**config.mk**
```make
export PLATFORM = asap7
export DESIGN_NAME = complex_divider
export DESIGN_NICKNAME = d
export VERILOG_FILES = /design/src/rtl/complex_div_pkg.sv /design/src/rtl/complex_divider_serial_divider.sv /design/src/rtl/complex_divider.sv
export SDC_FILE = /design/constraint.sdc
export NUM_CORES = 1
export LEC_CHECK = 0
export BUFFER_PORTS_ARGS = -buffer_cell BUFx2_ASAP7_75t_R
export CAP_MARGIN = 10
export CORE_MARGIN = 1
export CORE_UTILIZATION = 51
export CORNER = BC
export DETAILED_ROUTE_END_ITERATION = 8
export GPL_TIMING_DRIVEN = 0
export PLACE_DENSITY = 0.66
export SYNTH_ARGS = -nofsm -noshare
export SYNTH_HDL_FRONTEND = slang
export SYNTH_HIERARCHICAL = 1
export SYNTH_MINIMUM_KEEP_SIZE = 0
export SYNTH_SLANG_ARGS = --single-unit
```
**constraint.sdc**
```tcl
# times in ps, capacitances in fF
create_clock -name clk -period 705 [get_ports clk]
set_clock_uncertainty 15 [all_clocks]
set_input_delay 141 -clock clk [delete_from_list [all_inputs] [get_ports clk]]
set_output_delay 141 -clock clk [all_outputs]
set_load 1 [all_outputs]
```
**src/rtl/complex_div_pkg.sv**
```systemverilog
// Shared widths, state encoding and Q8.8 saturation helper for the complex divider.
package complex_div_pkg;

  localparam int OP_W          = 8;            // operand width
  localparam int FRAC_BITS_DEF = 8;            // default fractional bits of the quotient
  localparam int Q_W           = 16;           // quotient width (Q8.8)
  localparam int DVD_W         = 25;           // divider dividend width: |num| << FRAC_BITS
  localparam int DEN_W         = 17;           // numerator / denominator width
  localparam int PROD_W        = 2 * OP_W;     // single multiplier product width

  // Q8.8 saturation limits
  localparam logic [Q_W-1:0]   Q_MAX     = 16'h7FFF;
  localparam logic [Q_W-1:0]   Q_MIN     = 16'h8000;
  localparam logic [DVD_W-1:0] POS_LIMIT = 25'd32767;
  localparam logic [DVD_W-1:0] NEG_LIMIT = 25'd32768;

  typedef enum logic [3:0] {
    IDLE,
    MUL0,
    MUL1,
    MUL2,
    MUL3,
    MUL4,
    MUL5,
    PREP,
    DIV_RE,
    DIV_IM,
    DONE
  } state_t;

  typedef struct packed {
    logic [Q_W-1:0] q;
    logic           sat;
  } qsat_t;

  // Apply the sign to a truncated magnitude and clamp to the signed 16-bit range.
  function automatic qsat_t saturate(input logic [DVD_W-1:0] mag, input logic neg);
    qsat_t r;
    if (neg) begin
      if (mag > NEG_LIMIT) begin
        r.q   = Q_MIN;
        r.sat = 1'b1;
      end else begin
        r.q   = Q_W'(DVD_W'(0) - mag);
        r.sat = 1'b0;
      end
    end else begin
      if (mag > POS_LIMIT) begin
        r.q   = Q_MAX;
        r.sat = 1'b1;
      end else begin
        r.q   = Q_W'(mag);
        r.sat = 1'b0;
      end
    end
    return r;
  endfunction

endpackage

```
**src/rtl/complex_divider_serial_divider.sv**
```systemverilog
// Restoring divider, one quotient bit per clock. The start cycle already performs
// the first step, and done is asserted during the cycle whose edge produces the
// last bit, with the finished quotient presented combinationally alongside it.
module serial_divider
  import complex_div_pkg::*;
(
  input  logic             clk,
  input  logic             rst,
  input  logic             start,
  input  logic [DVD_W-1:0] dividend,
  input  logic [DEN_W-1:0] divisor,
  output logic             busy,
  output logic             done,
  output logic [DVD_W-1:0] quotient
);

  localparam logic [4:0] LAST = 5'(DVD_W - 1);

  logic [DEN_W-1:0] rem_q, rem_in, rem_nxt;
  logic [DVD_W-1:0] sh_q, sh_in, sh_nxt;
  logic [DEN_W:0]   partial, trial;
  logic [4:0]       cnt_q;
  logic             q_bit;

  // One restoring step: shift in the next dividend bit, subtract if it fits.
  always_comb begin
    // NOTE: every always_comb output gets a default first so no path can infer a latch.
    rem_nxt = '0;
    q_bit   = 1'b0;
    rem_in  = start ? '0 : rem_q;
    sh_in   = start ? dividend : sh_q;
    partial = {rem_in, sh_in[DVD_W-1]};
    trial   = partial - {1'b0, divisor};
    if (!trial[DEN_W]) begin
      rem_nxt = trial[DEN_W-1:0];
      q_bit   = 1'b1;
    end else begin
      rem_nxt = partial[DEN_W-1:0];
    end
    sh_nxt   = {sh_in[DVD_W-2:0], q_bit};
    done     = busy && (cnt_q == LAST);
    quotient = sh_nxt;
  end

  // Iteration state: remainder, dividend/quotient shift register and step count.
  always_ff @(posedge clk) begin
    // NOTE: sequential state uses non-blocking assignments so all registers update together.
    if (rst) begin
      busy  <= 1'b0;
      cnt_q <= '0;
      rem_q <= '0;
      sh_q  <= '0;
    end else if (start) begin
      busy  <= 1'b1;
      cnt_q <= 5'd1;
      rem_q <= rem_nxt;
      sh_q  <= sh_nxt;
    end else if (busy) begin
      rem_q <= rem_nxt;
      sh_q  <= sh_nxt;
      cnt_q <= cnt_q + 5'd1;
      if (cnt_q == LAST) busy <= 1'b0;
    end
  end

endmodule

```
**src/rtl/complex_divider.sv**
```systemverilog
// Complex divider q = z / w in signed Q8.8: one shared 8x8 multiplier forms the six
// partial products, then one serial divider produces the real and imaginary parts.
module complex_divider
  import complex_div_pkg::*;
#(
  parameter int FRAC_BITS = FRAC_BITS_DEF
) (
  input  logic           clk,
  input  logic           rst,
  input  logic           in_valid,
  output logic           in_ready,
  input  logic [7:0]     a1,
  input  logic [7:0]     b1,
  input  logic [7:0]     a2,
  input  logic [7:0]     b2,
  output logic           out_valid,
  input  logic           out_ready,
  output logic [15:0]    q_re,
  output logic [15:0]    q_im,
  output logic           div_zero,
  output logic           sat
);

  state_t state_q, state_d;

  logic [OP_W-1:0]   a1_q, b1_q, a2_q, b2_q;
  logic [OP_W-1:0]   mul_x, mul_y;
  logic [PROD_W-1:0] prod;
  logic [PROD_W-1:0] p_a1a2, p_b1b2, p_b1a2, p_a1b2, p_a2a2, p_b2b2;

  logic [DEN_W-1:0]        re_num, den, im_abs;
  logic signed [DEN_W-1:0] im_num;
  logic [DEN_W-1:0]        re_mag_q, im_mag_q, den_q, num_sel;
  logic                    im_neg_q;

  logic             div_start, div_busy, div_done;
  logic [DVD_W-1:0] div_dividend, div_quotient;
  qsat_t            div_res;

  // State register.
  always_ff @(posedge clk) begin
    if (rst) state_q <= IDLE;
    else     state_q <= state_d;
  end

  // Next-state logic and handshake outputs.
  always_comb begin
    state_d   = state_q;
    in_ready  = 1'b0;
    out_valid = 1'b0;
    div_start = 1'b0;
    case (state_q)
      IDLE: begin
        in_ready = 1'b1;
        if (in_valid) state_d = MUL0;
      end
      MUL0: state_d = MUL1;
      MUL1: state_d = MUL2;
      MUL2: state_d = MUL3;
      MUL3: state_d = MUL4;
      MUL4: state_d = MUL5;
      MUL5: state_d = PREP;
      PREP: state_d = (den == '0) ? DONE : DIV_RE;
      DIV_RE: begin
        div_start = !div_busy;
        if (div_done) state_d = DIV_IM;
      end
      DIV_IM: begin
        div_start = !div_busy;
        if (div_done) state_d = DONE;
      end
      DONE: begin
        out_valid = 1'b1;
        if (out_ready) state_d = IDLE;
      end
      default: state_d = IDLE;
    endcase
  end

  // Operand routing for the single shared multiplier.
  always_comb begin
    mul_x = '0;
    mul_y = '0;
    case (state_q)
      MUL0: begin mul_x = a1_q; mul_y = a2_q; end
      MUL1: begin mul_x = b1_q; mul_y = b2_q; end
      MUL2: begin mul_x = b1_q; mul_y = a2_q; end
      MUL3: begin mul_x = a1_q; mul_y = b2_q; end
      MUL4: begin mul_x = a2_q; mul_y = a2_q; end
      MUL5: begin mul_x = b2_q; mul_y = b2_q; end
      default: ;
    endcase
  end

  assign prod = mul_x * mul_y;

  // Numerators and denominator from the stored products, plus divider operand selection.
  always_comb begin
    re_num       = {1'b0, p_a1a2} + {1'b0, p_b1b2};
    im_num       = $signed({1'b0, p_b1a2}) - $signed({1'b0, p_a1b2});
    den          = {1'b0, p_a2a2} + {1'b0, p_b2b2};
    im_abs       = im_num[DEN_W-1] ? DEN_W'(-im_num) : DEN_W'(im_num);
    num_sel      = (state_q == DIV_IM) ? im_mag_q : re_mag_q;
    div_dividend = DVD_W'(num_sel) << FRAC_BITS;
    div_res      = saturate(div_quotient, (state_q == DIV_IM) && im_neg_q);
  end

  serial_divider u_div (
    .clk      (clk),
    .rst      (rst),
    .start    (div_start),
    .dividend (div_dividend),
    .divisor  (den_q),
    .busy     (div_busy),
    .done     (div_done),
    .quotient (div_quotient)
  );

  // Datapath: operand capture, product storage, numerator prep and result registers.
  always_ff @(posedge clk) begin
    // NOTE: these are plain flops, not a memory array, so resetting all of them is cheap and keeps post-reset state clean.
    if (rst) begin
      a1_q     <= '0;
      b1_q     <= '0;
      a2_q     <= '0;
      b2_q     <= '0;
      p_a1a2   <= '0;
      p_b1b2   <= '0;
      p_b1a2   <= '0;
      p_a1b2   <= '0;
      p_a2a2   <= '0;
      p_b2b2   <= '0;
      re_mag_q <= '0;
      im_mag_q <= '0;
      im_neg_q <= 1'b0;
      den_q    <= '0;
      q_re     <= '0;
      q_im     <= '0;
      div_zero <= 1'b0;
      sat      <= 1'b0;
    end else begin
      case (state_q)
        IDLE: begin
          if (in_valid) begin
            a1_q <= a1;
            b1_q <= b1;
            a2_q <= a2;
            b2_q <= b2;
          end
        end
        MUL0: p_a1a2 <= prod;
        MUL1: p_b1b2 <= prod;
        MUL2: p_b1a2 <= prod;
        MUL3: p_a1b2 <= prod;
        MUL4: p_a2a2 <= prod;
        MUL5: p_b2b2 <= prod;
        PREP: begin
          re_mag_q <= re_num;
          im_mag_q <= im_abs;
          im_neg_q <= im_num[DEN_W-1];
          den_q    <= den;
          div_zero <= (den == '0);
          sat      <= 1'b0;
          if (den == '0) begin
            q_re <= '0;
            q_im <= '0;
          end
        end
        DIV_RE: begin
          if (div_done) begin
            q_re <= div_res.q;
            sat  <= div_res.sat;
          end
        end
        DIV_IM: begin
          if (div_done) begin
            q_im <= div_res.q;
            sat  <= sat | div_res.sat;
          end
        end
        default: ;
      endcase
    end
  end

endmodule

```
**asap7_excerpts/config.mk**
```make
# Some lines of asap7/config.mk
# The design's config.mk overrides what is set with ?=.
export DONT_USE_CELLS          = *x1p*_ASAP7* *xp*_ASAP7*
export DONT_USE_CELLS          += SDF* ICG*
export IO_PLACER_H             ?= M4
export IO_PLACER_V             ?= M5
export MIN_ROUTING_LAYER       ?= M2
export MIN_CLK_ROUTING_LAYER   ?= M4
export MAX_ROUTING_LAYER       ?= M7
```
**asap7_excerpts/tech.lef**
```lef
# Some lines of asap7/lef/asap7_tech_1x_201209.lef
LAYER M1
  TYPE ROUTING ;
  DIRECTION VERTICAL ;
  PITCH 0.036 ;
  WIDTH 0.018 ;
END M1
LAYER M2
  TYPE ROUTING ;
  DIRECTION HORIZONTAL ;
  WIDTH 0.018 ;
  PITCH 0.045 0.036 ;
END M2
LAYER M3
  TYPE ROUTING ;
  DIRECTION VERTICAL ;
  PITCH 0.036 ;
  WIDTH 0.018 ;
END M3
LAYER M4
  TYPE ROUTING ;
  DIRECTION HORIZONTAL ;
  PITCH 0.048 ;
  WIDTH 0.024 ;
END M4
LAYER M5
  TYPE ROUTING ;
  DIRECTION VERTICAL ;
  PITCH 0.048 ;
  WIDTH 0.024 ;
END M5
LAYER M6
  TYPE ROUTING ;
  DIRECTION HORIZONTAL ;
  PITCH 0.064 ;
  WIDTH 0.032 ;
END M6
LAYER M7
  TYPE ROUTING ;
  DIRECTION VERTICAL ;
  PITCH 0.064 ;
  WIDTH 0.032 ;
  TYPE ROUTING ;
  DIRECTION VERTICAL ;
END M7
# Some lines of asap7/lef/asap7sc7p5t_28_R_1x_220121a.lef
SITE asap7sc7p5t
  CLASS CORE ;
  SIZE 0.054 BY 0.270 ;
END asap7sc7p5t
```
**asap7_excerpts/setRC.tcl**
```tcl
# Some lines of asap7/setRC.tcl
# kohm/um and fF/um, for estimates until the routed wires are extracted.
set_layer_rc -layer M2 -resistance 4.62311E-02 -capacitance 1.84542E-01
set_layer_rc -layer M3 -resistance 3.63251E-02 -capacitance 1.53955E-01
set_layer_rc -layer M4 -resistance 2.03083E-02 -capacitance 1.89434E-01
set_layer_rc -layer M5 -resistance 1.93005E-02 -capacitance 1.71593E-01
set_layer_rc -layer M6 -resistance 1.18619E-02 -capacitance 1.76146E-01
set_layer_rc -layer M7 -resistance 1.25311E-02 -capacitance 1.47030E-01
set_wire_rc -signal -resistance 3.23151E-02 -capacitance 1.73323E-01
set_wire_rc -clock -resistance 5.13971E-02 -capacitance 1.44549E-01
```
**asap7_excerpts/cells.lib**
```liberty
/* Parts of the Liberty data used for synthesis and timing (excerpt, values as in the source). It
   holds, for a selection of cell families, the type with the most total area after synthesis of the
   first run. It also covers part of the worst setup path after synthesis of the first run. Delay
   tables are given for some arcs of that path. The other tables are samples, cut to their first
   index points. All files have the units and conditions of the first. Other cells, attributes and
   tables are omitted. */
/* asap7/lib/NLDM/asap7sc7p5t_INVBUF_RVT_FF_nldm_220122.lib.gz */
library (asap7sc7p5t_INVBUF_RVT_FF_nldm_211120) {
  delay_model : table_lookup;
  capacitive_load_unit (1,ff);
  leakage_power_unit : "1pW";
  time_unit : "1ps";
  voltage_unit : "1V";
  input_threshold_pct_fall : 50;
  input_threshold_pct_rise : 50;
  nom_temperature : 0;
  nom_voltage : 0.77;
  output_threshold_pct_fall : 50;
  output_threshold_pct_rise : 50;
  slew_lower_threshold_pct_fall : 10;
  slew_lower_threshold_pct_rise : 10;
  slew_upper_threshold_pct_fall : 90;
  slew_upper_threshold_pct_rise : 90;
  operating_conditions (PVT_0P77V_0C) {
    process : 1;
    temperature : 0;
    voltage : 0.77;
  }
  lu_table_template (delay_template_7x7_x1) {
    variable_1 : input_net_transition;
    variable_2 : total_output_net_capacitance;
  }
  cell (INVx1_ASAP7_75t_R) {
    area : 0.04374;
    pin (Y) {
      direction : output;
      function : "!A";
      max_capacitance : 46.08;
      timing () {
        related_pin : "A";
        timing_sense : negative_unate;
        timing_type : combinational;
        cell_rise (delay_template_7x7_x1) {
          index_1 ("5, 10, 20, 40, 80, 160, 320");
          index_2 ("0.72, 1.44, 2.88, 5.76, 11.52, 23.04, 46.08");
          values ( \
            "5.14806, 7.10554, 10.9386, 18.4988, 33.611, 63.8098, 124.057", \
            "6.61307, 8.77241, 12.5882, 20.1878, 35.2695, 65.3812, 125.717", \
            "8.68634, 11.5546, 16.0743, 23.6779, 38.7117, 68.7532, 129.057", \
            "11.5826, 15.3862, 21.4407, 30.6086, 45.8807, 76.0423, 136.01", \
            "15.5679, 20.7902, 28.861, 41.2033, 59.6935, 89.9615, 149.886", \
            "21.3729, 28.3053, 39.0587, 55.8996, 80.5968, 117.616, 178.899", \
            "30.1036, 39.2435, 53.6985, 75.924, 109.691, 159.007, 233.942" \
          );
        }
      }
    }
    pin (A) {
      direction : input;
      capacitance : 0.683716;
      rise_capacitance : 0.683678;
      fall_capacitance : 0.683716;
    }
  }
}
/* asap7/lib/NLDM/asap7sc7p5t_OA_RVT_FF_nldm_211120.lib.gz */
library (asap7sc7p5t_OA_RVT_FF_nldm_211120) {
  lu_table_template (delay_template_7x7_x1) {
    variable_1 : input_net_transition;
    variable_2 : total_output_net_capacitance;
  }
  power_lut_template (power_template_7x7_x1) {
    variable_1 : input_transition_time;
    variable_2 : total_output_net_capacitance;
  }
  cell (OA211x2_ASAP7_75t_R) {
    area : 0.11664;
    leakage_power () {
      value : 109.87;
    }
    pin (Y) {
      direction : output;
      function : "(A1 * B * C) + (A2 * B * C)";
      max_capacitance : 92.16;
      internal_power () {
        related_pin : "C";
        when : "(!A1 * A2 * B)";
        rise_power (power_template_7x7_x1) {
          index_1 ("5, 10, 20");
          index_2 ("1.44, 2.88, 5.76");
          values ( \
            "0.241871, 0.248194, 0.257926", \
            "0.239628, 0.245737, 0.255553", \
            "0.236844, 0.242005, 0.245015" \
          );
        }
      }
    }
    pin (A1) {
      direction : input;
      capacitance : 0.541166;
      rise_capacitance : 0.536639;
      fall_capacitance : 0.541166;
    }
    pin (A2) {
      direction : input;
      capacitance : 0.570419;
      rise_capacitance : 0.570067;
      fall_capacitance : 0.570419;
    }
    pin (B) {
      direction : input;
      capacitance : 0.437017;
      rise_capacitance : 0.437017;
      fall_capacitance : 0.430291;
    }
    pin (C) {
      direction : input;
      capacitance : 0.447261;
      rise_capacitance : 0.447261;
      fall_capacitance : 0.439142;
    }
  }
  cell (OA21x2_ASAP7_75t_R) {
    area : 0.10206;
    pin (Y) {
      direction : output;
      function : "(A1 * B) + (A2 * B)";
      max_capacitance : 92.16;
      timing () {
        related_pin : "A2";
        timing_sense : positive_unate;
        timing_type : combinational;
        cell_rise (delay_template_7x7_x1) {
          index_1 ("5, 10, 20, 40, 80, 160, 320");
          index_2 ("1.44, 2.88, 5.76, 11.52, 23.04, 46.08, 92.16");
          values ( \
            "15.2143, 17.7537, 22.1247, 30.0631, 45.4002, 75.8248, 136.576", \
            "16.5926, 19.1316, 23.4977, 31.4478, 46.7988, 77.2226, 137.975", \
            "19.3188, 21.8512, 26.2193, 34.1652, 49.5141, 79.9477, 140.704", \
            "23.0486, 25.6471, 30.0836, 38.1596, 53.4996, 83.9296, 144.691", \
            "27.9889, 30.6304, 35.08, 43.1209, 58.5988, 89.0958, 149.844", \
            "34.1235, 36.9987, 41.5767, 49.6588, 64.9275, 95.4723, 156.282", \
            "41.4966, 44.7201, 49.645, 57.9895, 73.3779, 103.632, 164.604" \
          );
        }
      }
    }
    pin (A1) {
      direction : input;
      capacitance : 0.618357;
      rise_capacitance : 0.61012;
      fall_capacitance : 0.618357;
    }
    pin (A2) {
      direction : input;
      capacitance : 0.64849;
      rise_capacitance : 0.64849;
      fall_capacitance : 0.648421;
    }
    pin (B) {
      direction : input;
      capacitance : 0.636321;
      rise_capacitance : 0.636321;
      fall_capacitance : 0.629252;
    }
  }
}
/* asap7/lib/NLDM/asap7sc7p5t_SIMPLE_RVT_FF_nldm_211120.lib.gz */
library (asap7sc7p5t_SIMPLE_RVT_FF_nldm_250407) {
  cell (FAx1_ASAP7_75t_R) {
    area : 0.20412;
    cell_leakage_power : 145.43;
    leakage_power () {
      value : 145.43;
    }
    pin (CON) {
      direction : output;
      function : "(!A * !B) + (!A * !CI) + (!B * !CI)";
      max_capacitance : 46.08;
    }
    pin (SN) {
      direction : output;
      function : "(A * B * !CI) + (A * !B * CI) + (!A * B * CI) + (!A * !B * !CI)";
      max_capacitance : 46.08;
    }
    pin (A) {
      direction : input;
      capacitance : 2.04328;
      rise_capacitance : 2.04328;
      fall_capacitance : 2.0414;
    }
    pin (B) {
      direction : input;
      capacitance : 2.24198;
      rise_capacitance : 2.23871;
      fall_capacitance : 2.24198;
    }
    pin (CI) {
      direction : input;
      capacitance : 1.65129;
      rise_capacitance : 1.64904;
      fall_capacitance : 1.65129;
    }
  }
  cell (NAND2x1_ASAP7_75t_R) {
    area : 0.08748;
    cell_leakage_power : 73.0228;
    leakage_power () {
      value : 73.0228;
    }
    pin (Y) {
      direction : output;
      function : "(!A) + (!B)";
      max_capacitance : 46.08;
    }
    pin (A) {
      direction : input;
      capacitance : 1.07898;
      rise_capacitance : 1.07898;
      fall_capacitance : 1.04531;
    }
    pin (B) {
      direction : input;
      capacitance : 1.08055;
      rise_capacitance : 1.07894;
      fall_capacitance : 1.08055;
    }
  }
}
/* asap7/lib/NLDM/asap7sc7p5t_SEQ_RVT_FF_nldm_220123.lib */
library (asap7sc7p5t_SEQ_RVT_FF_nldm_220123) {
  power_lut_template (passive_power_template_7x1) {
    variable_1 : input_transition_time;
  }
  cell (DFFHQNx1_ASAP7_75t_R) {
    area : 0.2916;
    leakage_power () {
      value : 150.698;
    }
    pin (QN) {
      direction : output;
      function : "IQN";
      max_capacitance : 46.08;
    }
    pin (CLK) {
      direction : input;
      capacitance : 0.52201;
      rise_capacitance : 0.517449;
      fall_capacitance : 0.52201;
      internal_power () {
        when : "(!D * !QN)";
        fall_power (passive_power_template_7x1) {
          index_1 ("5, 10");
          values ( \
            "0.729938, 0.724046" \
          );
        }
      }
    }
    pin (D) {
      direction : input;
      capacitance : 0.62135;
      rise_capacitance : 0.62135;
      fall_capacitance : 0.619256;
    }
    ff (IQN,IQNN) {
      clocked_on : "CLK";
      next_state : "!D";
    }
  }
}
```
; ---- Word-level counts from Yosys, hierarchy flattened
; Index checks and enable logic that the tools add are counted.
[word_totals]
reg_bits = 266
in_bits = 36
out_inout_bits = 36
[op_classes]
n_addsub = 7
mul = 1
magnitude_cmp = 2
n_eq_ne = 16
muxes = 36
n_bitwise = 1
n_reduce_logical = 20
[op_table]
columns = cell, n
row1 = 2-to-1 mux 17 bit, 9
row2 = 2-to-1 mux 25 bit, 3
row3 = case mux 16 bit (2 select lines), 2
row4 = case mux 4 bit (11 select lines), 1
row5 = adder 16 x 16 -> 17 bit, 2
row6 = 2-to-1 mux 16 bit, 2
row7 = case mux 8 bit (4 select lines), 1
row8 = "> comparator 25 x 15 -> 1 bit, second input constant", 1
row9 = "> comparator 25 x 16 -> 1 bit, second input constant", 1
row10 = subtractor 18 x 17 -> 18 bit, 1
row11 = zero test 17 bit, 1
row12 = negator 17 bit, 1
row13 = subtractor 16 x 16 -> 17 bit, 1
row14 = "equality test 4 x 3 -> 1 bit, second input constant", 4
row15 = multiplier 8 x 8 -> 16 bit, 1
row16 = 2-to-1 mux 4 bit, 4
row17 = case mux 8 bit (2 select lines), 1
row18 = "subtractor 1 x 16 -> 16 bit, first input constant", 1
row19 = "equality test 4 bit, second input constant", 3
row20 = 2-to-1 mux 1 bit, 11
row21 = "!= test 2 bit, second input constant", 5
row22 = AND reduction 3 bit, 3
row23 = "equality test 4 x 2 -> 1 bit, second input constant", 2
row24 = OR reduction 2 bit, 4
row25 = other kinds (14), 18

; ---- Longest topological paths before layout
; Gate-level depths: netlist of the first run.
[depth]
depth_word = 12
depth_mapped = 29
mapped_depth_nobuf = 27

; ---- Modules after synthesis
; Netlist of the first run, hierarchy kept.
[modules_own_cells]
columns = mod, n_inst, cells_per_inst, area_each_um2, seq_area_each_um2
row1 = complex_divider, 1, 1524, 193.827, 62.986
row2 = serial_divider, 1, 524, 60.667, 13.997

; ---- Worst setup path after synthesis of the first run
; No wires, ideal clock.
[synth_timing]
path_kind = register to register
startpoint = register p_a2a2[0]
endpoint = register q_im[15]
setup_ps = 15.1
arrival_time_ps = 610.2
setup_slack_ps = 64.7
path_stages_with_launch = 28
n_path_buf = 2
synth_period_minus_slack_ps = 640.3
path_cell_list = DFFHQNx1 OR2x2 MAJx2 MAJx2 MAJx2 MAJx2 MAJx2 MAJx2 INVx1 FAx1 INVx1 FAx1 INVx1 FAx1 MAJx2 MAJx2 FAx1 INVx1 FAx1 FAx1 AND5x1 AND5x1 AND4x1 OR2x2 BUFx3 BUFx3 AND3x1 OA21x2
[synth_via]
elab_chain_len = 4
[synth_rtl]
columns = item, line_no
row1 = start: declaration, complex_divider.sv:29  ; logic [PROD_W-1:0] p_a1a2, p_b1b2, p_b1a2, p_a1b2, p_a2a2, p_b2b2;
row2 = start signal: assignment, complex_divider.sv:155  ; MUL4: p_a2a2 <= prod;
row3 = adder 16 x 16 -> 17 bit, complex_divider.sv:101  ; den = {1'b0, p_a2a2} + {1'b0, p_b2b2};
row4 = zero test 17 bit, complex_divider.sv:164  ; if (den == '0) begin
row5 = != test 2 bit (no source line), -
row6 = AND reduction 3 bit (no source line), -
row7 = end signal: assignment, complex_divider.sv:177  ; q_im <= div_res.q;
row8 = end: declaration, complex_divider.sv:19  ; output logic [15:0] q_im,
; No other way between the ends.
; A chain may end at the register's enable or synchronous reset.

; ---- Final worst setup path of the first run
[layout_timing]
startpoint = register state_q[3]
endpoint = register q_re[4]
[layout_via]
elab_chain_len = 11
word_cells_on_any_way = 23
cone_classes = add/sub (2) / order compare (2) / eq/ne (5) / mux (10) / reduce/logical (4)
[layout_rtl]
columns = item, line_no
row1 = start: declaration, complex_divider.sv:24  ; state_t state_q, state_d;
row2 = start signal: assignment, complex_divider.sv:43  ; else state_q <= state_d;
row3 = equality test 4 bit, complex_divider.sv:52  ; case (state_q)
row4 = OR reduction 2 bit (no source line) *, -
row5 = 2-to-1 mux 1 bit *, -
row6 = net div_start, complex_divider.sv:36  ; logic div_start, div_busy, div_done;
row7 = 2-to-1 mux 25 bit or 2-to-1 mux 17 bit (tied branches), "complex_divider_serial_divider.sv:31, complex_divider_serial_divider.sv:30"
row8 = subtractor 18 x 17 -> 18 bit *, complex_divider_serial_divider.sv:33  ; trial = partial - {1'b0, divisor};
row9 = 2-to-1 mux 1 bit *, complex_divider_serial_divider.sv:34  ; if (!trial[DEN_W]) begin
row10 = net u_div.q_bit, complex_divider_serial_divider.sv:23  ; logic q_bit;
row11 = "> comparator 25 x 15 -> 1 bit, or another cell as far along", complex_div_pkg.sv:48  ; if (mag > POS_LIMIT) begin
row12 = "2-to-1 mux 17 bit, on equally long branches", "complex_div_pkg.sv:48, complex_div_pkg.sv:40"
row13 = 2-to-1 mux 17 bit *, complex_div_pkg.sv:39  ; if (neg) begin
row14 = 2-to-1 mux 16 bit *, complex_divider.sv:170  ; if (div_done) begin
row15 = case mux 16 bit (2 select lines) *, complex_divider.sv:142  ; case (state_q)
row16 = end signal: assignment, complex_divider.sv:171  ; q_re <= div_res.q;
row17 = end: declaration, complex_divider.sv:18  ; output logic [15:0] q_re,
; Mark *: on every way through the listed nets, which the timed path passes. The rest lies on a longest branch. The select of a mux whose other input is x is not followed.

; ---- The excerpt's cells in the synthesized netlist of the first run
[synth_cell_usage]
columns = cell_type, n, area_um2
row1 = DFFHQNx1, 264, 76.982
row2 = OA211x2, 191, 22.278
row3 = NAND2x1, 230, 20.120
row4 = FAx1, 66, 13.472
row5 = INVx1, 223, 9.754
row6 = OA21x2, 58, 5.919
row7 = other types (41), 1016, 105.967
row8 = total, 2048, 254.494

; ---- Cell delays on the worst setup path before layout of the first run
; No wires, ideal clock.
[synth_launch]
path_kind = register to register
launch_clock_arrival_ps = 0.0
[synth_path_arcs]
columns = cell_type, pins, edges, in_slew_ps, load_fF, arc_delay_ps, t_out_ps
row1 = DFFHQNx1, CLK -> QN, rise -> fall, 0.0, 2.69, 39.3, 39.3
row2 = OR2x2, B -> Y, fall -> fall, 23.8, 2.73, 23.8, 63.1
row3 = MAJx2, C -> Y, fall -> fall, 11.5, 1.08, 20.6, 83.7
row4 = MAJx2, C -> Y, fall -> fall, 8.4, 2.73, 22.7, 106.3
row5 = MAJx2, C -> Y, fall -> fall, 12.3, 1.08, 20.8, 127.1
row6 = MAJx2, C -> Y, fall -> fall, 8.3, 2.73, 22.7, 149.7
row7 = MAJx2, C -> Y, fall -> fall, 12.3, 1.08, 20.8, 170.5
row8 = MAJx2, C -> Y, fall -> fall, 8.4, 0.68, 19.1, 189.5
row9 = INVx1, A -> Y, fall -> rise, 7.2, 1.65, 8.4, 197.9
row10 = FAx1, CI -> CON, rise -> fall, 11.9, 0.68, 12.8, 210.8
row11 = INVx1, A -> Y, fall -> rise, 19.3, 1.65, 12.0, 222.8
row12 = FAx1, CI -> CON, rise -> fall, 14.8, 0.68, 13.7, 236.5
row13 = [... 4 more ...], -, -, -, -, -, -
row14 = FAx1, CI -> CON, fall -> rise, 9.6, 0.68, 14.6, 331.7
row15 = INVx1, A -> Y, rise -> fall, 27.3, 1.65, 11.9, 343.6
row16 = FAx1, CI -> CON, fall -> rise, 14.5, 2.33, 24.9, 368.5
row17 = FAx1, CI -> SN, rise -> rise, 43.6, 1.60, 46.1, 414.6
row18 = AND5x1, D -> Y, rise -> rise, 42.7, 0.56, 32.9, 447.5
row19 = AND5x1, E -> Y, rise -> rise, 12.1, 0.63, 29.9, 477.5
row20 = AND4x1, D -> Y, rise -> rise, 12.2, 4.88, 35.9, 513.4
row21 = OR2x2, A -> Y, rise -> rise, 34.3, 0.69, 20.6, 534.0
row22 = BUFx3, A -> Y, rise -> rise, 6.6, 6.21, 17.1, 551.1
row23 = BUFx3, A -> Y, rise -> rise, 15.5, 11.24, 24.2, 575.3
row24 = AND3x1, B -> Y, rise -> rise, 25.5, 0.65, 20.1, 595.3
row25 = OA21x2, A2 -> Y, rise -> rise, 9.1, 0.62, 14.9, 610.2
[synth_capture]
arrival_time_ps = 610.2
required_ps = 674.9
setup_slack_ps = 64.7

==> results by group, run 1 <==
Status
  • Outcome: finished clean

Synth
  • Yosys reg bits: 264
  • Post-synth top cells: 264 x DFFHQNx1, 230 x NAND2x1, 223 x INVx1
  • Yosys top cell area share: 30.2%
  • YS warnings: 33
  • Cell count after synthesis: 2048
  • Post-synthesis sequential area ratio: 30.2%
  • Cell area after synthesis: 254 um^2
  • Leading area contributor after synthesis: DFFHQNx1
  • Most frequent cell after synthesis: DFFHQNx1
  • Syn avg cell area: 0.124 um^2
  • Cells taking the most area after synthesis: DFFHQNx1 30%, OA211x2 8.8%, NAND2x1 7.9%, FAx1 5.3%, XNOR2x2 5.3%
  • Synth Flop Type: DFFHQNx1
  • FFs w/ async S/R, synth: 0%
  • Unique masters post-synth: 47

STA
  • Fin. Hold Viols: 0
  • Fin crit share: 97.3%
  • Max Transition Viols Final: 0
  • RSZ-0062 raised after global routing: false
  • Setup WS post-layout: 19.3 ps
  • Slew at the pin with the worst max-slew slack: 95.6 ps
  • Worst slew margin: 70.1%
  • Final setup viols: 0
  • Fin Setup TNS: 0 ps
  • Period minus WS final: 686 ps
  • Achievable Freq: 1.46 GHz

Run
  • Maxcap violations: 0

Setup path
  • Reg2reg path depth: 25
  • CP endpoint: q_re[4]
  • Slowest stage delay, CP: 51 ps
  • CP endpoint kind: flop
  • CP most frequent cell: BUFx2
  • R2R setup slack: 19 ps
  • Crit start category: flop
  • Origin of the worst setup path: state_q[3]
  • Setup Crit Path Kind: flop to flop
  • CP arrival: 728 ps
  • Crit Reg-Reg Startpoint: state_q[3]
  • CP max FO: 10
  • RR Endpoint: q_re[4]
  • WP data required: 747 ps
  • Crit-path slowest cell: OR5x2

Place
  • Placed Instance Area: 265 um^2
  • Post-detail-place hpwl: 4330 um
  • Placed cell count: 2290
  • Port-buffer cells: 70
  • Pre-CTS WS: 14.9 ps
  • GP Congestion: 0.575

Power and ir drop
  • Max rail drop VDD: 3250 uV
  • Power per cell area: 7220 nW/um^2
  • Leakage: 199 nW
  • Final Power: 1.96 mW

Clock tree
  • CTS Sinks: 264
  • Worst-path clk slew: 15 ps
  • CTS Buf Count: 16
  • Longest Clk Path Bufs: 3
  • Worst-skew pair later-pin latency: 66 ps
  • Hold buffers post-CTS: 0
  • Clock tree from TritonCTS: done
  • CTS Root Cell: BUFx8
  • H-tree Lvls: 1

Final layout
  • Storage element area: 77.0 um^2
  • Area Growth Syn to Fin: 6.65%
  • # nets final: 2248
  • Post-Layout Cell Count: 2319
  • Area of the multi-input gates: 157 um^2
  • ANT cells: 0
  • # fillers: 2597
  • Design area: 271 um^2
  • Layout cell share with drive strength beyond 1: 40.1%

Routing
  • Via Count: 18100
  • M2 WL: 2290 um
  • TritonRoute pass-1 iters: 5
  • Drt via density: 7.81
  • DR top layer: M5
  • M3 wire len: 2830 um
  • Post-detailed-route count of antenna-violating nets: 0
  • WL/cell: 2.43 um
  • Routed wire length: 5640 um
  • DR DRC count: 0
  • Initial DRC count: 516
  • M4 wire length: 437 um

Floorplanning
  • Die width: 24.3 um
  • Starting Density: 51.5%
  • Row cnt: 82
  • Die Ht: 24.3 um
  • # IOs: 72
  • Core box area: 494 um^2
  • Die area: 592 um^2

Hold path
  • Hold Path Class: flop to flop
  • Hold_sp: den_q[8]

GRT
  • GRT Total Usage: 11.4%
  • Vias in the first global route: 16200
  • First-pass GRT wire length: 8710 um
  • Grt ovf: 0
  • Largest net degree at the start of global routing: 24
## routing by layer
layer	up-vias	global-route usage [%]
M7	-	0
M1	6863	-
M5	0	1.21
M4	86	1.39
M6	0	0
M3	906	23.8
M2	10300	28.7
## cell type report
class | instances | share of cell area [%]
multi-input combinational | 1422 | 57.9
sequential | 264 | 28.4
buffer | 133 | 3.79
inverter | 228 | 3.71
clock buffer | 25 | 2.25
timing repair buffer | 72 | 1.94
tap | 164 | 1.76
clock inverter | 2 | 0.145
tie | 9 | 0.145
## worst min path at each step
stage	endpoint	slack (ps)	cells past startpoint
after floorplan	den_q[8]	20	1
after global placement	den_q[8]	21	1
after detailed placement	den_q[8]	22	1
after CTS	den_q[8]	22	1
after global routing	den_q[8]	23	1
final	den_q[8]	22	1
## registers in the layout (all words and copies together), names as in the netlist, 4 cells and up
name	cells
p_a1a2	16
a1_q	8
b2_q	8
den_q	17
a2_q	8
p_b1a2	16
state_q	4
im_mag_q	16
p_a2a2	16
u_div/sh_q	25
u_div/rem_q	17
p_b2b2	16
p_a1b2	16
q_im	16
u_div/cnt_q	5
b1_q	8
p_b1b2	16
re_mag_q	17
q_re	15
## cells by family (layout without fill, tap and decap cells)
kind of cell / Yosys count / after routing / share of synthesized area [%]
other: 1 / 9 / 0.0172
adders and majority gates: 111 / 111 / 7.61
DFF: 264 / 264 / 30.2
AOI/OAI and AO/OA: 518 / 518 / 22.9
xor gates and xnor gates: 121 / 121 / 7.68
buffers and inverters: 361 / 460 / 8.00
and+or+nand+nor: 672 / 672 / 23.5
## repair_timing
| action | 4_1_cts | 5_1_grt |
|---|---|---|
| endpoints found under the hold margin | 0 | 0 |
| setup buffers | 0 | 2 |
| gates resized for setup | 0 | 1 |
| setup endpoints to repair | 0 | 11 |
## critical path, delay by kind of cell (launching register included)
kind | cells | cell delay, ps
simple gates | 9 | 265
compound gates | 5 | 89
buf+inv | 11 | 249
flops | 1 | 38
## power breakdown
| part | switching, mW | internal [mW] |
|---|---|---|
| sequential | 0.0474 | 0.652 |
| clock | 0.207 | 0.238 |
| combinational | 0.420 | 0.394 |
## layout by cell type, fill, tap and decap left out, types with 15 or more instances in the layout
| cell type | count |
|---|---|
| XNOR2x2 | 84 |
| INVx1 | 223 |
| OR2x2 | 77 |
| OA21x2 | 58 |
| AND2x2 | 123 |
| DFFHQNx1 | 264 |
| AOI21x1 | 36 |
| OA211x2 | 191 |
| NOR2x1 | 114 |
| FAx1 | 66 |
| OAI21x1 | 19 |
| BUFx3 | 15 |
| MAJx2 | 45 |
| AND3x1 | 30 |
| OR3x1 | 57 |
| OAI22x1 | 25 |
| BUFx2 | 186 |
| XOR2x2 | 28 |
| NAND2x1 | 230 |
| AO21x1 | 135 |
## through the flow
step                      util (%)  hold WS (ps)
final                         55.0          22.0
after global routing          55.0          23.1
after CTS                     54.9          22.3
after detailed placement      53.6          22.1
after global placement        53.6          21.3
after floorplan                  -          20.1
Power figures use the tool's default switching activity.
==> run 2, diff against run 1 <==
- ABC_AREA: not set -> 1
- SLEW_MARGIN: not set -> 20
==> run 2 against run 1 <==
Against the previous run:
- synthesized area rose by 1.7%
- hold slack got worse by 0.74 ps
- first-iteration DRC count fell by 23%
- critical path type unchanged
- critical endpoint is now q_im[12]
- largest power group unchanged
==> results by group, run 2 <==
Status
  • Outcome: finished clean

Power and ir drop
  • Power per cell area: 6710 nW/um^2 (-7.0%)
  • Leakage: 190 nW (-4.7%)
  • Max rail drop VDD: 2550 uV (-22%)

GRT
  • Grt ovf: 0 (unchanged)
  • Vias in the first global route: 16600 (+2.3%)
  • First-pass GRT wire length: 8480 um (-2.6%)
  • Largest net degree at the start of global routing: 24 (unchanged)
  • GRT Total Usage: 10.7% (-0.69 points)

Routing
  • WL/cell: 2.24 um (-7.9%)
  • Via Count: 17400 (-4.1%)
  • Post-detailed-route count of antenna-violating nets: 0 (unchanged)
  • Initial DRC count: 396 (-23%)
  • Drt via density: 7.30 (-6.6%)
  • TritonRoute pass-1 iters: 4 (-1)
  • DR DRC count: 0 (unchanged)
  • Routed wire length: 5340 um (-5.4%)
  • M3 wire len: 2720 um (-3.9%)
  • M2 WL: 2170 um (-5.4%)
  • M4 wire length: 355 um (-19%)

STA
  • Achievable Freq: 1.48 GHz (+1.7%)
  • Worst slew margin: 63.3% (-6.8 points)
  • Fin crit share: 95.6% (-1.6 points)
  • Fin Setup TNS: 0 ps (unchanged)
  • Slew at the pin with the worst max-slew slack: 117 ps (+21.8 ps)
  • RSZ-0062 raised after global routing: false
  • Period minus WS final: 674 ps (-11.5 ps)
  • Fin. Hold Viols: 0 (unchanged)
  • Final setup viols: 0 (unchanged)
  • Max Transition Viols Final: 0 (unchanged)
  • Setup WS post-layout: 30.8 ps (+11.5 ps)

Floorplanning
  • Core box area: 503 um^2 (+2.0%)
  • Starting Density: 51.4% (-0.13 points)
  • Die Ht: 24.5 um (+0.77%)
  • Die width: 24.5 um (+0.77%)
  • Die area: 602 um^2 (+1.6%)
  • # IOs: 72 (unchanged)
  • Row cnt: 83 (+1.2%)

Place
  • GP Congestion: 0.568 (-1.1%)
  • Post-detail-place hpwl: 4300 um (-0.72%)
  • Pre-CTS WS: 7.11 ps (-7.76 ps)
  • Port-buffer cells: 70 (unchanged)

Setup path
  • Slowest stage delay, CP: 60 ps (+9 ps)
  • CP endpoint kind: flop
  • Reg2reg path depth: 29 (+16%)
  • WP data required: 741 ps (-7 ps)
  • Crit Reg-Reg Startpoint: state_q[2]
  • R2R setup slack: 31 ps (+11 ps)
  • CP endpoint: q_im[12]
  • Crit-path slowest cell: DFFHQNx2
  • Origin of the worst setup path: state_q[2]
  • Crit start category: flop
  • CP arrival: 710 ps (-18 ps)
  • RR Endpoint: q_im[12]
  • CP max FO: 10 (unchanged)
  • Setup Crit Path Kind: flop to flop

Synth
  • Post-synth top cells: 316 x INVx1, 264 x DFFHQNx1, 225 x AOI21x1
  • Yosys top cell area share: 29.7% (-0.50 points)
  • Post-synthesis xor/xnor area fraction: 6.41% (-1.3 points)
  • YS warnings: 33 (unchanged)
  • Simple-gate portion of the synthesized area: 19.2% (-4.4 points)
  • Most frequent cell after synthesis: INVx1
  • Cells taking the most area after synthesis: DFFHQNx1 30%, AOI21x1 10%, AO21x1 7.4%, NAND2x1 7.1%, INVx1 5.3%
  • Adder-cell share of the synthesized area: 5.41% (-2.2 points)
  • Compound-Gate Fraction of Synth Area: 29.6% (+6.7 points)
  • FFs w/ async S/R, synth: 0% (unchanged)
  • Unique masters post-synth: 50 (+6.4%)
  • Cell area after synthesis: 259 um^2 (+1.7%)
  • Leading area contributor after synthesis: DFFHQNx1
  • Synth Flop Type: DFFHQNx1
  • Post-synthesis sequential area ratio: 29.7% (-0.50 points)
  • Yosys reg bits: 264 (unchanged)
  • Cell count after synthesis: 2114 (+3.2%)
  • Main combinational cell family by area after synthesis: compound AO/OA/AOI/OAI gates
  • Syn avg cell area: 0.122 um^2 (-1.5%)

Final layout
  • # nets final: 2312 (+2.8%)
  • Most frequent cells in the layout: 315 x INVx1, 263 x DFFHQNx1, 225 x AOI21x1, 220 x AO21x1, 209 x NAND2x1
  • # fillers: 2675 (+3.0%)
  • Largest register FFs: 25 (unchanged)
  • Area of the multi-input gates: 157 um^2 (-0.14%)
  • Storage element area: 77.0 um^2 (about the same)
  • Top reg by flops: u_div/sh_q
  • Final core utilization: 54.7% (-0.27 points)
  • Most common cell after layout, fill and taps aside: INVx1
  • Layout cell share with drive strength beyond 1: 25.5% (-15 points)
  • Area Growth Syn to Fin: 6.39%
  • ANT cells: 0 (unchanged)

Clock tree
  • Longest Clk Path Bufs: 3 (unchanged)
  • CTS Sinks: 264 (unchanged)
  • CTS Root Cell: BUFx8
  • Hold buffers post-CTS: 0 (unchanged)
  • Worst-path clk slew: 17 ps (about the same)
  • Worst-skew pair later-pin latency: 66 ps (about the same)
  • H-tree Lvls: 1 (unchanged)
  • CTS Buf Count: 16 (unchanged)
  • Clock tree from TritonCTS: done
  • Postcts setup bufs: 0 (unchanged)
  • Post-CTS Resized: 0 (unchanged)

Run
  • Maxcap violations: 0 (unchanged)

Hold path
  • Hold Path Class: flop to flop
[run 2: changes by cell type in the layout (fill, tap and decap cells not counted), sizes merged, moves of 24 or more]
cell,change
OAI21,+75
BUF,-36
AOI21,+189
AND2,-63
XOR2,+54
OR2,-63
OA211,-126
XNOR2,-72
OR3,-55
INV,+103
MAJ,-41
OAI22,-24
NOR2,+62
AO21,+87
[run 2: per-stage QoR]
step | instance area (um^2) | instances | hold WS [ps] | total power, mW
floorplan | 259 | 2122 | 20.0 | 1.34
global placement | 269 | 2358 | 20.9 | 1.42
detailed placement | 269 | 2358 | 21.2 | 1.42
CTS | 275 | 2382 | 21.4 | 1.85
global route | 275 | 2382 | 22.5 | 1.90
finish | 275 | 2382 | 21.3 | 1.85
[run 2: cell type report]
type	count	share of cell area (%)
Sequential cell	264	28.0
Tie cell	9	0.143
Clock inverter	2	0.0635
Timing Repair Buffer	70	1.85
Inverter	330	5.39
Clock buffer	22	2.18
Multi-Input combinational cell	1417	57.0
Tap cell	166	1.76
Buffer	102	3.67
[run 2: cell families after synthesis]
kind of cell	after synthesis
AO/OA/AOI/OAI	714
XOR/XNOR	103
adder cells (fa/ha/maj)	70
buffers and inverters	432
flip-flops	264
other	1
AND/OR/NAND/NOR	530
[run 2: per-layer routing]
layer	global-route usage [%]	vias up	share of wire [%]
M5	1.55	0	1.7
M4	1.07	85	6.7
M7	0	-	0
M2	26.3	9707	41
M3	22.8	720	51
M1	-	6869	-
M6	0	0	0
[run 2: critical path, delay by kind of cell, from the launching register on]
family	cells	cell delay [ps]
AOI/OAI and AO/OA	4	73
xor gates and xnor gates	1	34
buffers and inverters	7	130
DFF	1	60
and+or+nand+nor	17	325
[run 2: report_power, final]
part	total (mW)	internal [mW]	switching, mW
sequential	0.674	0.636	0.0373
combinational	0.730	0.320	0.410
clock	0.445	0.239	0.205
total	1.85	1.20	0.653
[run 2: how the worst min path moves through the flow]
stage / from / to / slack [ps] / depth (start not counted)
2_1_floorplan: re_mag_q[11] / re_mag_q[11] / 20 / 1
3_3_place_gp: re_mag_q[7] / re_mag_q[7] / 21 / 1
3_5_place_dp: re_mag_q[7] / re_mag_q[7] / 21 / 1
4_1_cts: re_mag_q[7] / re_mag_q[7] / 21 / 1
5_1_grt: re_mag_q[11] / re_mag_q[11] / 22 / 1
6_report: re_mag_q[11] / re_mag_q[11] / 21 / 1
==> run 3, diff against run 2 <==
- CELL_PAD_IN_SITES_DETAIL_PLACEMENT: not set -> 0
- CELL_PAD_IN_SITES_GLOBAL_PLACEMENT: not set -> 1
- CORE_UTILIZATION: 51 -> 50
- PLACE_DENSITY: 0.66 -> 0.79
==> run 3 against run 2 <==
Against the previous run:
- worst setup slack got worse by 2.7 ps
- design area up 0.31%
- hold slack hardly changed
- via count up 0.29%
- sequential share of layout area shrank 0.087 points
- non-clock buffer count is the same
- critical path depth up 1
- power grew 1.5%
- sequential power about the same
- global-route usage about the same
- clock-buffer cell count is 1 higher
- final cell count grew 0.17%
==> results by group, run 3 (synthesis gave the netlist of run 2 again) <==
Clock tree
  • CTS Sinks: 264 (unchanged)
  • H-tree Lvls: 1 (unchanged)
  • Longest Clk Path Bufs: 3 (unchanged)
  • Hold buffers post-CTS: 0 (unchanged)
  • Clock tree from TritonCTS: done
  • CTS Root Cell: BUFx8
  • CTS Buf Count: 16 (unchanged)
  • Worst-skew pair later-pin latency: 68 ps (+2 ps)
  • Worst-path clk slew: 18 ps (about the same)

Power and ir drop
  • Internal: 1.21 mW (+1.3%)
  • Logic gate share of total power: 39.0% (-0.5 points)
  • Clock power share: 25.1% (+1.1 points)
  • Max rail drop VDD: 2770 uV (+8.6%)
  • Psw: 665 uW (+1.8%)
  • Seq pwr share: 35.9% (-0.5 points)
  • Leakage: 191 nW (+0.31%)
  • Power per cell area: 6790 nW/um^2 (+1.1%)
  • Sw Ratio: 35.4% (+0.11 points)

STA
  • Slew at the pin with the worst max-slew slack: 123 ps (+5.53 ps)
  • Fin Setup TNS: 0 ps (unchanged)
  • Achievable Freq: 1.48 GHz (-0.40%)
  • RSZ-0062 raised after global routing: false
  • WHS: 21.2 ps (-0.0417 ps)
  • Fin. Hold Viols: 0 (unchanged)
  • Fin crit share: 96.0% (+0.38 points)
  • Worst slew margin: 61.6% (-1.7 points)
  • Max Transition Viols Final: 0 (unchanged)
  • Period minus WS final: 677 ps (+2.68 ps)
  • Final setup viols: 0 (unchanged)

Final layout
  • Most frequent cells in the layout: 315 x INVx1, 263 x DFFHQNx1, 225 x AOI21x1, 220 x AO21x1, 209 x NAND2x1
  • # nets final: 2312 (unchanged)
  • Top reg by flops: u_div/sh_q
  • Storage element area: 77.0 um^2 (unchanged)
  • Largest register FFs: 25 (unchanged)
  • # fillers: 2743 (+2.5%)
  • Most common cell after layout, fill and taps aside: INVx1
  • ANT cells: 0 (unchanged)
  • Area of the multi-input gates: 157 um^2 (unchanged)
  • Area Growth Syn to Fin: 6.73%
  • Layout cell share with drive strength beyond 1: 25.7% (+0.13 points)

Routing
  • Routed wire length: 5410 um (+1.4%)
  • DR DRC count: 0 (unchanged)
  • WL/cell: 2.27 um (+1.2%)
  • Post-detailed-route count of antenna-violating nets: 0 (unchanged)
  • TritonRoute pass-1 iters: 4 (unchanged)
  • Initial DRC count: 290 (-27%)
  • Drt via density: 7.31 (+0.12%)
  • Via Count: 17400 (+0.29%)

Hold path
  • WHS Path Cells: 1 (unchanged)
  • Hold_sp: re_mag_q[7]
  • Hold Path Class: flop to flop

Setup path
  • Crit start category: flop
  • Setup Crit Path Kind: flop to flop
  • Crit Reg-Reg Startpoint: state_q[2]
  • CP max FO: 10 (unchanged)
  • CP arrival: 713 ps (+3 ps)
  • WP data required: 741 ps (about the same)
  • R2R setup slack: 28 ps (-3 ps)
  • CP endpoint: q_re[12]
  • Crit-path slowest cell: DFFHQNx2
  • Slowest stage delay, CP: 60 ps (about the same)
  • Origin of the worst setup path: state_q[2]
  • RR Endpoint: q_re[12]
  • Reg2reg path depth: 30 (+3.4%)
  • CP endpoint kind: flop

Floorplanning
  • Die area: 613 um^2 (+1.8%)
  • Die Ht: 24.8 um (+0.91%)
  • Core box area: 508 um^2 (+0.96%)
  • Row cnt: 83 (unchanged)
  • # IOs: 72 (unchanged)
  • Die width: 24.8 um (+0.91%)
  • Starting Density: 50.9% (-0.49 points)

GRT
  • Largest net degree at the start of global routing: 27 (+13%)
  • GR Util M2: 26.5% (+0.16 points)
  • GRT Total Usage: 10.7% (about the same)
  • Vias in the first global route: 16300 (-1.9%)
  • M4 usage: 1.09% (+0.017 points)
  • Grt ovf: 0 (unchanged)
  • M3 usage: 22.7% (-0.086 points)
  • First-pass GRT wire length: 8530 um (+0.54%)
  • Busiest grt layer: M2

Place
  • GP Congestion: 0.571 (+0.51%)
  • Port-buffer cells: 70 (unchanged)
  • Post-detail-place hpwl: 4350 um (+1.3%)

Status
  • Outcome: finished clean

Run
  • Maxcap violations: 0 (unchanged)
run 3: cell types whose count changed in the layout (fill, tap and decap cells not counted):
cell and change:
BUFx2 -1, INVx6 +2, CKINVDCx6p67 +1, BUFx12 +1, BUFx4f +1
run 3: power by group through the flow:
stage | clock network [mW] | registers (mW) | logic (mW)
finish | 0.472 | 0.673 | 0.731
floorplan | 0 | 0.688 | 0.649
global route | 0.491 | 0.675 | 0.765
CTS | 0.477 | 0.674 | 0.734
global placement | 0 | 0.693 | 0.727
detailed placement | 0 | 0.693 | 0.732
run 3: timing repair:
| item | in CTS | in global routing |
|---|---|---|
| setup buffers | 0 | 0 |
| setup endpoints to repair | 1 | 13 |
| resized for setup | 1 | 2 |
run 3: critical path, delay by kind of cell (launching register included):
family	cells	cell delay (ps)
buf+inv	7	121
compound gates	4	74
simple gates	19	372
flops	1	60
run 3: cell type report:
class	instances	share of cell area (%)
Buffer	102	3.66
Tap cell	166	1.75
Sequential cell	264	27.9
Tie cell	9	0.143
Inverter	330	5.37
Clock buffer	23	2.27
Clock inverter	5	0.274
Multi-Input combinational cell	1417	56.8
Timing Repair Buffer	70	1.85
run 3: stage by stage:
step                      cell area (um^2)  worst slack [ps]  utilization [%]  power, mW  instances
after floorplan                        259              81.9                -       1.34       2122
after global placement                 269              7.72             52.9       1.42       2358
after detailed placement               269              4.27             52.9       1.42       2358
after CTS                              276              12.5             54.3       1.88       2386
after global routing                   276              1.90             54.3       1.93       2386
final                                  276              28.1             54.3       1.88       2386
run 3: metal layers:
layer  wire, um  up-vias
M7            0        -
M6            0        0
M5           84        0
M4          326       83
M3         2740      687
M2         2260     9789
M1            -     6872
run 3: how the worst min path moves through the flow:
stage	slack, ps	to
after floorplan	20	re_mag_q[11]
after global placement	21	re_mag_q[7]
after detailed placement	21	re_mag_q[7]
after CTS	21	re_mag_q[7]
after global routing	22	re_mag_q[14]
final	21	re_mag_q[7]
